### config.mk
export PLATFORM = ihp-sg13g2
export DESIGN_NAME = aes_round_ctrl
export DESIGN_NICKNAME = d
export VERILOG_FILES = /design/src/rtl/aes_ctrl_pkg.sv /design/src/rtl/aes_stage_timer.sv /design/src/rtl/aes_round_ctrl.sv
export SDC_FILE = /design/constraint.sdc
export NUM_CORES = 1
export LEC_CHECK = 0
export BUFFER_PORTS_ARGS = -buffer_cell sg13g2_buf_2
export CAP_MARGIN = 20
export CORE_MARGIN = 25
export CORE_UTILIZATION = 50
export CTS_CLUSTER_SIZE = 5
export DETAILED_ROUTE_END_ITERATION = 8
export PLACE_DENSITY = 0.81
export SLEW_MARGIN = 25
export SYNTH_ARGS = -nofsm -noshare
export SYNTH_HDL_FRONTEND = slang
export SYNTH_SLANG_ARGS = --single-unit
### constraint.sdc
create_clock -name clk_in -period 2.6 [get_ports clk_in]
set_input_delay 0.26 -clock clk_in [delete_from_list [all_inputs] [get_ports clk_in]]
set_output_delay 0.26 -clock clk_in [all_outputs]
set_load 0.05 [all_outputs]
### src/rtl/aes_ctrl_pkg.sv
// Shared types and constants for the AES-128 round controller.
package aes_ctrl_pkg;

    typedef logic [15:0][7:0] aes_block_t;

    typedef enum logic [2:0] {
        ST_IDLE  = 3'd0,
        ST_ISSUE = 3'd1,
        ST_WAIT  = 3'd2,
        ST_DONE  = 3'd3,
        ST_ERR   = 3'd4
    } ctrl_state_t;

    localparam logic [1:0] STG_SUB   = 2'd0;
    localparam logic [1:0] STG_SHIFT = 2'd1;
    localparam logic [1:0] STG_MIX   = 2'd2;
    localparam logic [1:0] STG_ARK   = 2'd3;

    localparam int DEFAULT_NUM_ROUNDS    = 10;
    localparam int DEFAULT_STAGE_TIMEOUT = 255;

    // Stage index to the one-hot start vector seen by the datapath stages.
    function automatic logic [3:0] stage_onehot(input logic [1:0] stg);
        return 4'b0001 << stg;
    endfunction

endpackage

### src/rtl/aes_stage_timer.sv
// Stage watchdog: counts cycles since the last clear and flags when TIMEOUT is reached.
module aes_stage_timer #(
    parameter logic [7:0] TIMEOUT = 8'd255
) (
    input  logic clk_in,
    input  logic rst_in,
    input  logic i_clear,
    input  logic i_enable,
    output logic o_expired
);

    logic [7:0] r_count;

    // NOTE: sequential state is updated with non-blocking assignments so every
    // register samples the pre-edge values of its neighbours.
    always_ff @(posedge clk_in or negedge rst_in) begin
        if (!rst_in) begin
            r_count <= '0;
        end else if (i_clear) begin
            r_count <= '0;
        end else if (i_enable && !o_expired) begin
            r_count <= r_count + 8'd1;
        end
    end

    assign o_expired = (r_count == TIMEOUT);

endmodule

### src/rtl/aes_round_ctrl.sv
// AES-128 round sequencer driving shared byte_sub/shift_rows/mix_columns/add_round_key stages.
// Define AES_ROUND_CTRL_PENDING_EN to buffer one block that arrives while a run is in progress.
module aes_round_ctrl
    import aes_ctrl_pkg::*;
#(
    parameter int NUM_ROUNDS    = DEFAULT_NUM_ROUNDS,
    parameter int STAGE_TIMEOUT = DEFAULT_STAGE_TIMEOUT
) (
    input  logic             clk_in,
    input  logic             rst_in,
    input  logic             block_valid_in,
    input  logic [15:0][7:0] block_in,
    output logic             ready_out,
    output logic [3:0]       stage_start_out,
    output logic [15:0][7:0] state_out,
    output logic [3:0]       round_out,
    input  logic             stage_done_in,
    input  logic [15:0][7:0] stage_result_in,
    output logic [15:0][7:0] result_out,
    output logic             valid_out,
    output logic             busy_out,
    output logic             error_out
);

    localparam logic [3:0] LAST_ROUND = 4'(NUM_ROUNDS);
    localparam logic [7:0] TIMEOUT    = 8'(STAGE_TIMEOUT);

    ctrl_state_t r_fsm, w_fsm_next;
    aes_block_t  r_state, w_state_next;
    aes_block_t  r_result, w_result_next;
    logic [3:0]  r_round, w_round_next;
    logic [1:0]  r_stage, w_stage_next;
    logic        w_launch;
    logic        w_drain;
    logic        w_next_valid;
    aes_block_t  w_next_block;
    logic        w_timer_expired;

`ifdef AES_ROUND_CTRL_PENDING_EN
    logic       r_pend_valid;
    aes_block_t r_pend_block;

    // A buffered block takes priority; otherwise a block arriving in DONE/ERR is used directly.
    assign w_next_valid = r_pend_valid | block_valid_in;
    assign w_next_block = r_pend_valid ? r_pend_block : block_in;
    assign w_drain      = (r_fsm == ST_DONE) || (r_fsm == ST_ERR);
    assign ready_out    = (r_fsm == ST_IDLE) || !r_pend_valid;

    always_ff @(posedge clk_in or negedge rst_in) begin
        if (!rst_in) begin
            r_pend_valid <= 1'b0;
            r_pend_block <= '0;
        end else if (w_drain && r_pend_valid) begin
            r_pend_valid <= 1'b0;
        end else if ((r_fsm == ST_ISSUE || r_fsm == ST_WAIT) && block_valid_in && !r_pend_valid) begin
            r_pend_valid <= 1'b1;
            r_pend_block <= block_in;
        end
    end
`else
    assign w_next_valid = block_valid_in;
    assign w_next_block = block_in;
    assign w_drain      = 1'b0;
    assign ready_out    = (r_fsm == ST_IDLE);
`endif

    always_comb begin
        // NOTE: every signal gets a default before the case so no path infers a latch.
        w_fsm_next    = r_fsm;
        w_state_next  = r_state;
        w_result_next = r_result;
        w_round_next  = r_round;
        w_stage_next  = r_stage;
        w_launch      = 1'b0;

        case (r_fsm)
            ST_IDLE:  w_launch = w_next_valid;
            ST_ISSUE: w_fsm_next = ST_WAIT;
            ST_WAIT: begin
                if (stage_done_in) begin
                    w_state_next = stage_result_in;
                    w_fsm_next   = ST_ISSUE;
                    case (r_stage)
                        STG_SUB:   w_stage_next = STG_SHIFT;
                        STG_SHIFT: w_stage_next = (r_round == LAST_ROUND) ? STG_ARK : STG_MIX;
                        STG_MIX:   w_stage_next = STG_ARK;
                        default: begin
                            if (r_round == LAST_ROUND) begin
                                w_fsm_next    = ST_DONE;
                                w_result_next = stage_result_in;
                            end else begin
                                w_round_next = r_round + 4'd1;
                                w_stage_next = STG_SUB;
                            end
                        end
                    endcase
                end else if (w_timer_expired) begin
                    w_fsm_next = ST_ERR;
                end
            end
            ST_DONE, ST_ERR: begin
                w_fsm_next = ST_IDLE;
                w_launch   = w_drain && w_next_valid;
            end
            default: w_fsm_next = ST_IDLE;
        endcase

        if (w_launch) begin
            w_fsm_next   = ST_ISSUE;
            w_state_next = w_next_block;
            w_round_next = '0;
            w_stage_next = STG_ARK;
        end
    end

    always_ff @(posedge clk_in or negedge rst_in) begin
        if (!rst_in) begin
            r_fsm    <= ST_IDLE;
            r_state  <= '0;
            r_result <= '0;
            r_round  <= '0;
            r_stage  <= STG_SUB;
        end else begin
            r_fsm    <= w_fsm_next;
            r_state  <= w_state_next;
            r_result <= w_result_next;
            r_round  <= w_round_next;
            r_stage  <= w_stage_next;
        end
    end

    // Cleared on every entry to ISSUE, so the count equals cycles since the stage start.
    aes_stage_timer #(
        .TIMEOUT (TIMEOUT)
    ) u_timer (
        .clk_in    (clk_in),
        .rst_in    (rst_in),
        .i_clear   (w_fsm_next == ST_ISSUE),
        .i_enable  ((r_fsm == ST_ISSUE) || (r_fsm == ST_WAIT)),
        .o_expired (w_timer_expired)
    );

    assign stage_start_out = (r_fsm == ST_ISSUE) ? stage_onehot(r_stage) : 4'b0000;
    assign state_out       = r_state;
    assign round_out       = r_round;
    assign result_out      = r_result;
    assign valid_out       = (r_fsm == ST_DONE);
    assign error_out       = (r_fsm == ST_ERR);
    assign busy_out        = (r_fsm != ST_IDLE);

endmodule

### Word-level counts from Yosys, hierarchy flattened

Index checks and enable logic that the tools add are counted.

| storage, ports and cells | value |
|---|---|
| register bits after elaboration | 273 |
| bits in latches | 0 |
| memory bits (writable) | 0 |
| bits in read-only memories | 0 |
| input bits | 260 |
| output and inout bits | 268 |
| word-level logic and storage cells | 90 |
| memories | 0 |

| operators by class | value |
|---|---|
| add/sub/neg operators | 2 |
| multiply operators | 0 |
| divide/modulo/power cells | 0 |
| order comparisons | 0 |
| eq/ne operators | 12 |
| shift-type cells | 1 |
| mux-type cells | 24 |
| bitwise logic cells | 1 |
| reduce and logical (&&, ||, !) cells | 14 |

Operators with widths:

| operator | count |
|---|---|
| $mux W128 | 3 |
| $mux W4 | 6 |
| $mux W8 | 2 |
| $mux W2 | 6 |
| $mux W3 | 3 |
| $pmux W3 S3 | 1 |
| $add A8 B1 Y8 const B | 1 |
| $eq A8 B8 Y1 const B | 1 |
| $reduce_and A4 Y1 | 2 |
| $eq A3 B1 Y1 const B | 2 |
| $eq A3 B2 Y1 const B | 2 |
| $pmux W2 S3 | 1 |
| $reduce_bool A2 Y1 | 3 |
| $ne A5 B2 Y1 const B | 1 |
| $add A4 B1 Y4 const B | 1 |
| $eq A4 B4 Y1 const B | 1 |
| $shl A1 B2 Y4 const A | 1 |
| $eq A3 B3 Y1 const B | 1 |
| $logic_not A3 Y1 | 1 |
| $reduce_and A3 Y1 | 1 |
| $reduce_bool A3 Y1 | 1 |
| $reduce_or A3 Y1 | 1 |
| $eq A2 B1 Y1 const B | 1 |
| $eq A2 B2 Y1 const B | 1 |
| other kinds (9) | 10 |

### Depth between registers and ports, before layout

Gate-level depths: netlist of run 1.

| logic depth | value |
|---|---|
| depth after elaboration | 8 |
| mapped depth | 8 |
| gate-level depth less buffers | 5 |

### Modules after synthesis

A second synthesis of run 1 with hierarchy kept.

| unflattened totals | value |
|---|---|
| cells, all modules | 940 |
| area, all modules | 20,817.2 µm² |

Modules (own cells, without submodules):

| module | instances | cells an instance | area each (µm²) | sequential area each (µm²) |
|---|---|---|---|---|
| aes_round_ctrl | 1 | 894 | 20,055.2 | 12,982.0 |
| aes_stage_timer | 1 | 46 | 762.0 | 391.9 |

### Worst setup path before layout of run 1

Ideal clock, no wire load.

| timing path | value |
|---|---|
| path kind | flip-flop to flip-flop |
| start | register r_fsm[1] |
| end | register r_state, in the netlist state_out[0] |
| data arrival time | 1.283 ns |
| data required time | 2.477 ns |
| setup slack | 1.193 ns |
| cell stages (with the launch flop) | 9 |
| buffers on the path | 4 |
| period minus slack after synthesis | 1.407 ns |
| cells stage by stage | dfrbpq_1 -> buf_4 -> nor3_2 -> and2_1 -> buf_8 -> buf_16 -> buf_8 -> mux2_1 -> mux2_1 |

| between the ends | value |
|---|---|
| cells in the longest elaborated chain, start to end | 4 |

RTL lines:

| what | line | source |
|---|---|---|
| start: declaration | aes_round_ctrl.sv:28 | `ctrl_state_t r_fsm, w_fsm_next;` |
| start signal: assignment | aes_round_ctrl.sv:124 | `r_fsm <= w_fsm_next;` |
| $logic_not A3 Y1 (*) | -- |  |
| net ready_out | aes_round_ctrl.sv:13 | `output logic ready_out,` |
| $mux W1 (*) | aes_round_ctrl.sv:76 | `case (r_fsm)` |
| $reduce_bool A2 Y1 (no line) | -- |  |
| $reduce_and A2 Y1 (no line) | -- |  |
| end signal: assignment | aes_round_ctrl.sv:125 | `r_state <= w_state_next;` |
| end: declaration | aes_round_ctrl.sv:29 | `aes_block_t r_state, w_state_next;` |

The timed path passes the listed nets; every way through them passes the cells marked *.
A chain may end at the register's enable or synchronous reset.

### Final worst setup path of run 1

| timing path | value |
|---|---|
| start | register r_fsm[0] |
| end | register r_result, in the netlist result_out[45] |

| between the ends | value |
|---|---|
| cells in the longest elaborated chain, start to end | 2 |

RTL lines:

| what | line | source |
|---|---|---|
| $eq A3 B2 Y1 | aes_round_ctrl.sv:76 |  |
| $reduce_and A4 Y1 (no line) | -- |  |
| end signal: assignment | aes_round_ctrl.sv:126 | `r_result <= w_result_next;` |
| end: declaration | aes_round_ctrl.sv:30 | `aes_block_t r_result, w_result_next;` |

No other way between the ends.

==> summary.md, run 1 <==
| Metric | Value |
|---|---|
| Max-fanout violation count | 0 |
| Synthesis Warnings | 1 |
| Crit-path slowest cell | dfrbpq_1 |
| Vias in the first global route | 9,575 |
| Pre-CTS setup slack | 886 ps |
| 1st-pass router iterations | 4 |
| WL Metal3 | 28,300 um |
| Critical path peak fanout | 8 |
| Max-cap check violation count | 0 |
| Initial DRC count | 405 |
| Total Nets Final | 1,717 |
| Skew final | 8.50 ps |
| Worst path bufs/invs | 4 |
| Avg Cell Area, Syn | 27.7 sq um |
| Avg WL per Cell | 40.4 um |
| Share of cells above drive strength 1 | 41.7% |
| Setup_tns | 0 ps |
| First-pass GRT wire length | 82,600 um |
| CP top delay family | buffers and inverters |
| Port Buffers | 527 |
| Critical-path cell list | buf_1 > nand2b_1 > nor3_2 > nand2_2 > buf_2 > buf_1 > buf_1 > mux2_1 |
| Dpl hpwl | 48,300 um |
| Net count after synthesis | 1,057 |
| Final setup margin | 885 ps |
| RSZ-0062 raised after global routing | false |
| Worst EP required | 2800 ps |
| Fin crit period | 1720 ps |
| VDD IR max | 7.25 mV |
| Die X | 260 um |
| Starting Density | 50.7% |
| Wl on Metal2 | 29,600 um |
| Final hold violations | 0 |
| #FFs+latches synth | 273 |
| CP most frequent cell | buf_1 |
| Worst-Margin Slew | 351 ps |
| Post-cts sizing count | 0 |
| Worst hold path type | in2reg |
| Synth unique cells | 31 |
| CTS H-tree lvls | 3 |
| CP Launch Type | register |
| CTS tree | built |
| Nature of the critical path endpoint | register |
| Clock Path Buffers | 3 |
| Filler cells | 1,822 |
| Simple-Gate Fraction of Synth Area | 2.42% |
| Std cell rows | 55 |
| Die area | 67,700 sq um |
| Netlist Area Pre-Place | 22,100 sq um |
| I/O pin cnt | 528 |
| Reg clk slew, reported paths | 20 ps |
| CTS root buffer | buf_8 |
| Leakage Power | 1150 nW |
| Post-synthesis xor/xnor area fraction | 0.526% |
| Synthesized netlist cell count | 797 |
| ANT nets after route | 0 |
| Largest net degree at the start of global routing | 9 |
| Total Routing Usage GR | 11.0% |
| Post-synthesis compound-gate area fraction | 0.723% |
| Core area | 43,500 sq um |
| Sequential share of the synthesized area | 60.6% |
| Mux contribution to synthesized area | 31.7% |
| DR WL Metal4 | 882 um |
| Clk sinks | 273 |
| Largest family of logic cells by synthesized area | multiplexers |
| Initial antenna violation count | 0 |
| Via count | 8,842 |
| Wirelength, routed | 58,900 um |
| Drt drc | 0 |
| Pwr dens | 579 nW/um^2 |
| GRT Residual Overflow | 0 |
| RD Place Congestion | 0.632 |
| Max-slew violation count | 0 |
| Area Overhead vs Synth | 34.4% |
| Setup CP Type | reg2reg |
| # setup viols final | 0 |
| Postcts setup bufs | 0 |
| Tapcell count | 0 |
| Fmax | 583 MHz |
| Period utilization | 66.0% |
| Slew HR | 86.0% |
| Ant diodes | 0 |
| TritonCTS buffer count | 64 |
| Cts hold-fix bufs | 0 |
| Worst-Skew Late Latency | 320 ps |
| Max incr delay on CP | 210 ps |
| Number of vias per cell | 6.07 |
| Status | finished clean |
| Data arrival, critical path | 1920 ps |
| Die span in y | 260 um |
-- layout make-up --
class	count	area, sq um	share of cell area (%)
clock buffer	65	2750	9.28
clock inverter	1	7.26	0.0245
inverter	10	56.2	0.190
multi-input combinational	462	7810	26.3
sequential	273	13400	45.1
timing repair buffer	646	5660	19.1
-- metrics by stage --
stage	utilization (%)	hold WS (ps)	power [W]	instances	instance area (sq um)
2_1_floorplan	-	260	0.0109	797	22100
3_3_place_gp	61.8	271	0.0123	1391	26900
3_5_place_dp	61.8	280	0.0124	1391	26900
4_1_cts	68.2	69.2	0.0172	1457	29700
5_1_grt	68.2	60.7	0.0176	1457	29700
6_report	68.2	100	0.0172	1457	29700
-- path summary, 6_finish.rpt --
| check | from | endpoint | slack (ps) | cells after the start |
|---|---|---|---|---|
| max in group asynchronous | rst_in | state_out[126] | 1550 | 4 |
| min in group asynchronous | rst_in | result_out[124] | 350 | 2 |
| setup / recovery | r_fsm[0] | result_out[45] | 880 | 8 |
| setup reg to reg | r_fsm[0] | result_out[45] | 880 | 8 |
| hold / removal | stage_done_in | r_fsm[2] | 100 | 2 |
| hold reg to reg | u_timer.r_count[7] | u_timer.r_count[7] | 290 | 2 |
-- synthesized netlist by cell type --
master	instances	area (sq um)
xnor2_1	8	116
inv_1	9	49.0
nand3b_1	3	38.1
or2_1	1	9.07
a21oi_2	1	14.5
o21ai_1	3	27.2
mux2_1	386	7000
nand3_1	2	18.1
dfrbpq_1	273	13400
a22oi_1	1	10.8
a21o_1	1	12.7
inv_2	1	7.26
and4_1	3	43.5
nand2_1	6	43.5
a221oi_1	4	58.1
or3_1	2	25.4
and2_1	1	9.07
nor2_1	12	87.1
buf_1	7	50.8
nor4_1	6	65.3
buf_2	15	136
nand2_2	2	21.8
a21oi_1	4	36.3
buf_8	20	472
nand2b_2	1	14.5
buf_4	9	131
buf_16	1	45.4
nand2b_1	5	45.4
nor3_1	6	54.4
nand4_1	1	10.9
nor3_2	3	49.0
-- placed cells by master (no fill, tap or decap) --
cell type	netlist	final
buf_2	15	533
mux2_1	386	386
dfrbpq_1	273	273
buf_1	7	112
buf_16	1	56
nor2_1	12	12
inv_1	9	9
buf_8	20	9
xnor2_1	8	8
nand2_1	6	6
nor3_1	6	6
nor4_1	6	6
nand2b_1	5	5
a21oi_1	4	4
a221oi_1	4	4
nor3_2	3	3
and4_1	3	3
o21ai_1	3	3
nand3b_1	3	3
inv_2	1	2
nand2_2	2	2
nand3_1	2	2
or3_1	2	2
a22oi_1	1	1
nand2b_2	1	1
and2_1	1	1
a21oi_2	1	1
nand4_1	1	1
a21o_1	1	1
or2_1	1	1
buf_4	9	1
-- registers in the layout, summed over array words and instances, names as in the netlist --
name	count
result_out	128
state_out	128
u_timer.r_count	8
round_out	4
r_fsm	3
r_stage	2
-- layer usage --
metal	global-route usage, %	vias up	part of all wire (%)
Metal5	0	-	0
Metal4	0	0	1.5
Metal3	18.8	129	48
Metal2	25.7	4286	50
Metal1	-	4427	-
-- report_power, final --
| part | total [W] | internal (W) | switching (W) |
|---|---|---|---|
| clock network | 0.00479 | 0.00335 | 0.00143 |
| logic | 0.00482 | 0.00185 | 0.00297 |
| registers | 0.00757 | 0.00715 | 0.000415 |
| total | 0.0172 | 0.0124 | 0.00481 |
-- logic make-up (layout without fill, tap and decap cells) --
| logic type | Yosys count | after routing |
|---|---|---|
| compound gates | 14 | 14 |
| xor+xnor | 8 | 8 |
| buf+inv | 62 | 722 |
| flops | 273 | 273 |
| mux | 386 | 386 |
| simple gates | 54 | 54 |
Power figures use the tool's default switching activity.
==> run 2: changes to the inputs <==
- ABC_AREA: not set -> 1
- CORE_UTILIZATION: 50 -> 45
- PLACE_DENSITY: 0.81 -> 0.77
- clock period: 2.6 -> 1.57 ns (I/O delays scaled with it)
==> summary.md, run 2 <==
| Metric | Value |
|---|---|
| Wirelength, routed | 67,300 um (+14%) |
| Worst-Skew Late Latency | 330 ps (about the same) |
| Net count after synthesis | 1,612 (+53%) |
| Setup_tns | 0 ps (unchanged) |
| I/O pin cnt | 528 (unchanged) |
| DR WL Metal4 | 2770 um (+210%) |
| Die span in y | 272 um (+4.5%) |
| Via count | 12,100 (+37%) |
| Synthesized netlist cell count | 1,352 (+70%) |
| Area Overhead vs Synth | 37.7% |
| GRT Residual Overflow | 0 (unchanged) |
| TritonCTS buffer count | 64 (unchanged) |
| Synth unique cells | 25 (-19%) |
| Number of vias per cell | 5.85 (-3.6%) |
| Avg Cell Area, Syn | 16.4 sq um (-41%) |
| Fin cells | 2,072 (+42%) |
| Die area | 73,900 sq um (+9.2%) |
| Top FF cell, synth | dfrbpq_1 |
| Commonest non-fill, non-tap cells in the layout | buf_2, o21ai_1, dfrbpq_1 |
| CP most frequent cell | o21ai_1 |
| Netlist Area Pre-Place | 22,100 sq um (+0.30%) |
| ANT nets after route | 0 (unchanged) |
| Nature of the critical path endpoint | register |
| Period utilization | 89.2% (+23 points) |
| CP Launch Point | r_fsm[0] |
| Fin crit period | 1400 ps (-314 ps) |
| Max-slew violation count | 0 (unchanged) |
| R2r worst-path depth | 10 (+2) |
| CTS tree | built |
| Starting Density | 45.7% (-5.1 points) |
| Fmax | 714 MHz (+22%) |
| RD Place Congestion | 0.644 (+1.9%) |
| Dpl hpwl | 55,600 um (+15%) |
| 1st-pass router iterations | 5 (+1) |
| RSZ-0062 raised after global routing | false |
| Setup CP Type | reg2reg |
| Post-route cell area | 30,500 sq um (+2.8%) |
| Clk sinks | 273 (unchanged) |
| Reg clk slew, reported paths | 20 ps (about the same) |
| Ant diodes | 0 (unchanged) |
| Worst hold path type | in2reg |
| Max-fanout violation count | 0 (unchanged) |
| Placed standard-cell area | 27,700 sq um (+2.8%) |
| Largest net degree at the start of global routing | 9 (unchanged) |
| VDD IR max | 25.5 mV (+250%) |
| Slew HR | 89.5% (+3.5 points) |
| Data arrival, critical path | 1590 ps (-330 ps) |
| Critical-path cell list | nor2_1 > nand2_2 > inv_2 > nand2_2 > buf_4 > buf_1 > buf_1 > o21ai_1 > o21ai_1 > o21ai_1 |
| Final hold violations | 0 (unchanged) |
| WL Metal3 | 30,600 um (+7.9%) |
| Worst Hold End | result_out[85] |
| Hold Crit Depth | 3 (+1) |
| Std cell rows | 58 (+5.5%) |
| # setup viols final | 0 (unchanged) |
| Status | finished clean |
| Share of the synthesized area in the top cell type | 60.4% (-0.18 points) |
| Placed cells | 2,001 (+44%) |
| CP Launch Type | register |
| Avg WL per Cell | 32.5 um (-20%) |
| Post-synth top area cell | dfrbpq_1 |
| Worst-Margin Slew | 263 ps (-88.7 ps) |
| #FFs+latches synth | 273 (unchanged) |
| Most common cell after layout, fill and taps aside | buf_2 |
| Leakage Power | 1380 nW (+20%) |
| Vias in the first global route | 12,100 (+27%) |
| Crit-path slowest cell | dfrbpq_1 |
| Wl on Metal2 | 33,800 um (+14%) |
| Port Buffers | 527 (unchanged) |
| Sequential share of the synthesized area | 60.4% (-0.18 points) |
| Die X | 272 um (+4.5%) |
| R2r setup slk | 170 ps (-720 ps) |
| Initial antenna violation count | 0 (unchanged) |
| Count leader, synth | o21ai_1 |
| HP Start | stage_result_in[85] |
| Pwr dens | 945 nW/um^2 (+63%) |
| Total Routing Usage GR | 11.5% (+0.49 points) |
| Postcts setup bufs | 0 (unchanged) |
| Critical R2R Capture | state_out[4] |
| Share of cells above drive strength 1 | 30.9% (-11 points) |
| Clock Path Buffers | 3 (unchanged) |
| Drt drc | 0 (unchanged) |
| First-pass GRT wire length | 95,400 um (+16%) |
| Reg2reg start | r_fsm[0] |
| CTS H-tree lvls | 3 (unchanged) |
| Core area | 48,500 sq um (+12%) |
| Post-Route Hold Slack | 31.0 ps (-69.5 ps) |
| Critical path peak fanout | 8 (unchanged) |
| Initial DRC count | 852 (+110%) |
| Max incr delay on CP | 210 ps (about the same) |
| Tapcell count | 0 (unchanged) |
| Synth area leaders | dfrbpq_1, o21ai_1, inv_1 |
| Skew final | 9.83 ps (+1.34 ps) |
| Max-cap check violation count | 0 (unchanged) |
| Total Nets Final | 2,332 (+36%) |
| Top Metal Used | Metal5 |
| CTS root buffer | buf_8 |
| Post-layout util | 62.9% (-5.3 points) |
| Synthesis Warnings | 1 (unchanged) |
| Worst EP required | 1760 ps (-1040 ps) |
| Synth top cells by count | o21ai_1, dfrbpq_1, inv_1 |
[run 2: final cells by class]
cell class                      count  area [sq um]
Timing Repair Buffer              744          6580
Clock inverter                      1          7.26
Multi-Input combinational cell    722          6320
Clock buffer                       65          2750
Sequential cell                   273         13400
Fill cell                        2372         18000
Inverter                          267          1470
[run 2: repair_timing]
| action | 4_1_cts | 5_1_grt |
|---|---|---|
| hold buffers | 5 | 0 |
| gates resized for setup | 0 | 0 |
| hold endpoints to repair | 5 | 0 |
| setup endpoints to repair | 0 | 0 |
[run 2: how the worst max path moves through the flow]
| stage | to | slack [ps] | cells past startpoint |
|---|---|---|---|
| after floorplan | u_timer.r_count[1] | 290 | 10 |
| after global placement | state_out[20] | 220 | 9 |
| after detailed placement | state_out[11] | 160 | 9 |
| after CTS | state_out[4] | 150 | 10 |
| after global routing | state_out[38] | 10 | 11 |
| final | state_out[4] | 170 | 10 |
[run 2: through the flow]
stage          worst slack [ps]  power, W
2_1_floorplan               291    0.0178
3_3_place_gp                223    0.0206
3_5_place_dp                162    0.0208
4_1_cts                     149    0.0288
5_1_grt                    12.7    0.0298
6_report                    169    0.0288
[run 2: where the power goes]
part           internal (W)  switching [W]  total, W
sequential           0.0119       0.000639    0.0125
clock               0.00556        0.00238   0.00794
combinational       0.00235        0.00599   0.00834
total                0.0198        0.00901    0.0288
[run 2: cells by family after synthesis]
| family | synth area share (%) |
|---|---|
| AOI/OAI and AO/OA | 21.2 |
| buffers and inverters | 11.1 |
| DFF | 60.4 |
| and+or+nand+nor | 7.02 |
| xor gates and xnor gates | 0.262 |
[run 2: per-layer routing]
layer | vias up | track usage (%)
Metal3 | 415 | 18.9
Metal5 | - | 0.0938
Metal2 | 5675 | 27.3
Metal1 | 6025 | -
Metal4 | 10 | 0.487
[run 2: worst max-delay path, delay by kind of cell, from the launching register on]
| family | cells | cell delay, ps |
|---|---|---|
| AO/OA/AOI/OAI | 3 | 210 |
| flip-flops | 1 | 210 |
| buffers and inverters | 4 | 540 |
| AND/OR/NAND/NOR | 3 | 320 |
==> run 3: changes to the inputs <==
- CELL_PAD_IN_SITES_DETAIL_PLACEMENT: not set -> 1
- CELL_PAD_IN_SITES_GLOBAL_PLACEMENT: not set -> 2
- CORE_UTILIZATION: 45 -> 28
==> summary.md, run 3 (synthesis gave the netlist of run 2 again) <==
| Metric | Value |
|---|---|
| Post-cts sizing count | 0 (unchanged) |
| Period utilization | 86.7% (-2.5 points) |
| Total Nets Final | 2,322 (-0.43%) |
| RD Place Congestion | 0.612 (-5.0%) |
| Setup CP Type | reg2reg |
| Initial antenna violation count | 0 (unchanged) |
| CTS H-tree lvls | 3 (unchanged) |
| Largest net degree at the start of global routing | 9 (unchanged) |
| Die span in y | 331 um (+22%) |
| First-pass GRT wire length | 108,000 um (+13%) |
| Clk sinks | 273 (unchanged) |
| TritonCTS buffer count | 64 (unchanged) |
| GRT Residual Overflow | 0 (unchanged) |
| Drt drc | 0 (unchanged) |
| Sequential share of power | 42.6% (-0.9 points) |
| Worst-Margin Slew | 276 ps (+13.5 ps) |
| Max-cap check violation count | 0 (unchanged) |
| Reg clk slew, reported paths | 20 ps (about the same) |
| CP top delay family | buffers and inverters |
| CTS tree | built |
| Skew final | 8.27 ps (-1.56 ps) |
| Status | finished clean |
| Die area | 110,000 sq um (+48%) |
| R2r worst-path depth | 9 (-1) |
| Avg WL per Cell | 37.1 um (+14%) |
| Port Buffers | 527 (unchanged) |
| Number of vias per cell | 5.68 (-2.9%) |
| Power share of the clock group | 29.0% (+1.4 points) |
| CP most frequent cell | o21ai_1 |
| Pwr dens | 963 nW/um^2 (+1.9%) |
| Data arrival, critical path | 1500 ps (-90 ps) |
| Slew HR | 89.0% (-0.54 points) |
| Via count | 11,700 (-3.4%) |
| Most common cell after layout, fill and taps aside | buf_2 |
| Fmax | 735 MHz (+2.9%) |
| ANT nets after route | 0 (unchanged) |
| Post-Route Hold Slack | 73.8 ps (+42.9 ps) |
| Clock Path Buffers | 3 (unchanged) |
| Switching Power | 0.00923 W (+2.4%) |
| 1st-pass router iterations | 6 (+1) |
| Logic pwr share | 28.5% (-0.4 points) |
| I/O pin cnt | 528 (unchanged) |
| Worst path bufs/invs | 4 (unchanged) |
| Std cell rows | 74 (+28%) |
| Nature of the critical path endpoint | register |
| Leakage Power | 3020 nW (+120%) |
| Core area | 78,500 sq um (+62%) |
| Sw Share | 31.3% (+0.055 points) |
| Critical path peak fanout | 8 (unchanged) |
| Die X | 331 um (+22%) |
| VDD IR max | 21.7 mV (-15%) |
| Worst-Skew Late Latency | 280 ps (-50 ps) |
| Reg2reg start | r_fsm[1] |
| Setup_tns | 0 ps (unchanged) |
| # setup viols final | 0 (unchanged) |
| Dpl hpwl | 64,000 um (+15%) |
| Internal power | 0.0202 W (+2.2%) |
| Worst hold path type | in2reg |
| Ant diodes | 0 (unchanged) |
| Wirelength, routed | 76,400 um (+14%) |
| Tapcell count | 0 (unchanged) |
| Max-fanout violation count | 0 (unchanged) |
| Starting Density | 28.2% (-17 points) |
| Critical-path cell list | inv_2 > nor3_2 > nand2_1 > buf_4 > buf_1 > buf_1 > o21ai_1 > o21ai_1 > o21ai_1 |
| Crit-path slowest cell | dfrbpq_1 |
| CP Launch Type | register |
| Vias in the first global route | 12,700 (+4.4%) |
| Initial DRC count | 585 (-31%) |
| Share of cells above drive strength 1 | 31.3% (+0.39 points) |
| Commonest non-fill, non-tap cells in the layout | buf_2, o21ai_1, dfrbpq_1 |
| Total Routing Usage GR | 8.81% (-2.7 points) |
| HP Start | stage_result_in[2] |
| Final hold violations | 0 (unchanged) |
| Hold Crit Depth | 3 (unchanged) |
| Cts hold-fix bufs | 0 (-5) |
| Fin crit period | 1360 ps (-40.0 ps) |
| Max incr delay on CP | 210 ps (about the same) |
| Worst EP required | 1710 ps (-50 ps) |
| Critical R2R Capture | state_out[104] |
| R2r setup slk | 210 ps (+40 ps) |
| RSZ-0062 raised after global routing | false |
| Area Overhead vs Synth | 38.2% |
| Filler cells | 5,587 (+140%) |
| CTS root buffer | buf_16 |
| Max-slew violation count | 0 (unchanged) |
| Worst Hold End | result_out[2] |
| Postcts setup bufs | 0 (unchanged) |
==> run 3: cell count changes in the layout (fill, tap and decap cells not counted), sizes merged <==
cell,change
buf,-5
dlygate4sd3,-5
==> run 3: power groups by stage <==
stage / Clock, W / Sequential (W) / Combinational (W)
4_1_cts: 0.00860 / 0.0125 / 0.00845
5_1_grt: 0.00890 / 0.0127 / 0.00906
3_5_place_dp: 0 / 0.0126 / 0.00843
3_3_place_gp: 0 / 0.0126 / 0.00828
6_report: 0.00853 / 0.0125 / 0.00839
2_1_floorplan: 0 / 0.0152 / 0.00268
==> run 3: cell type report <==
class / count / area, sq um / area share, %
clock inverters: 1 / 7.26 / 0.0237
clock buffers: 65 / 2950 / 9.64
inverters: 267 / 1470 / 4.80
flip-flops and latches: 273 / 13400 / 43.7
repair buffers: 734 / 6480 / 21.2
multi-input cells: 722 / 6320 / 20.6
==> run 3: how the worst max path moves through the flow <==
stage / to / startpoint / depth (start not counted)
4_1_cts: result_out[8] / r_fsm[1] / 9
3_5_place_dp: state_out[104] / r_fsm[1] / 9
2_1_floorplan: u_timer.r_count[1] / r_fsm[0] / 10
5_1_grt: state_out[104] / r_fsm[1] / 9
3_3_place_gp: state_out[104] / r_fsm[1] / 9
6_report: state_out[104] / r_fsm[1] / 9
==> run 3: worst register-to-register path, stage by stage (launching register included) <==
cell and delay (ps):
dfrbpq_1 210, inv_2 50, nor3_2 80, nand2_1 150, buf_4 150, buf_1 190
buf_1 170, o21ai_1 110, o21ai_1 60, o21ai_1 50
==> run 3: layer usage <==
layer | track usage, % | up-vias | wire length [um] | share of wire (%)
Metal1 | - | 5992 | - | -
Metal2 | 21.5 | 5614 | 41100 | 54
Metal3 | 14.4 | 110 | 34600 | 45
Metal4 | 0.0229 | 0 | 684 | 0.90
Metal5 | 0 | - | 0 | 0
==> run 3: metrics by stage <==
step	setup WS [ps]	total power (W)	util, %	area (sq um)	std cells
global route	43.2	0.0306	39.0	30600	2062
finish	209	0.0295	39.0	30600	2062
CTS	174	0.0296	39.0	30600	2062
floorplan	291	0.0178	-	22100	1352
global placement	226	0.0208	35.2	27600	1996
detailed placement	179	0.0210	35.2	27600	1996
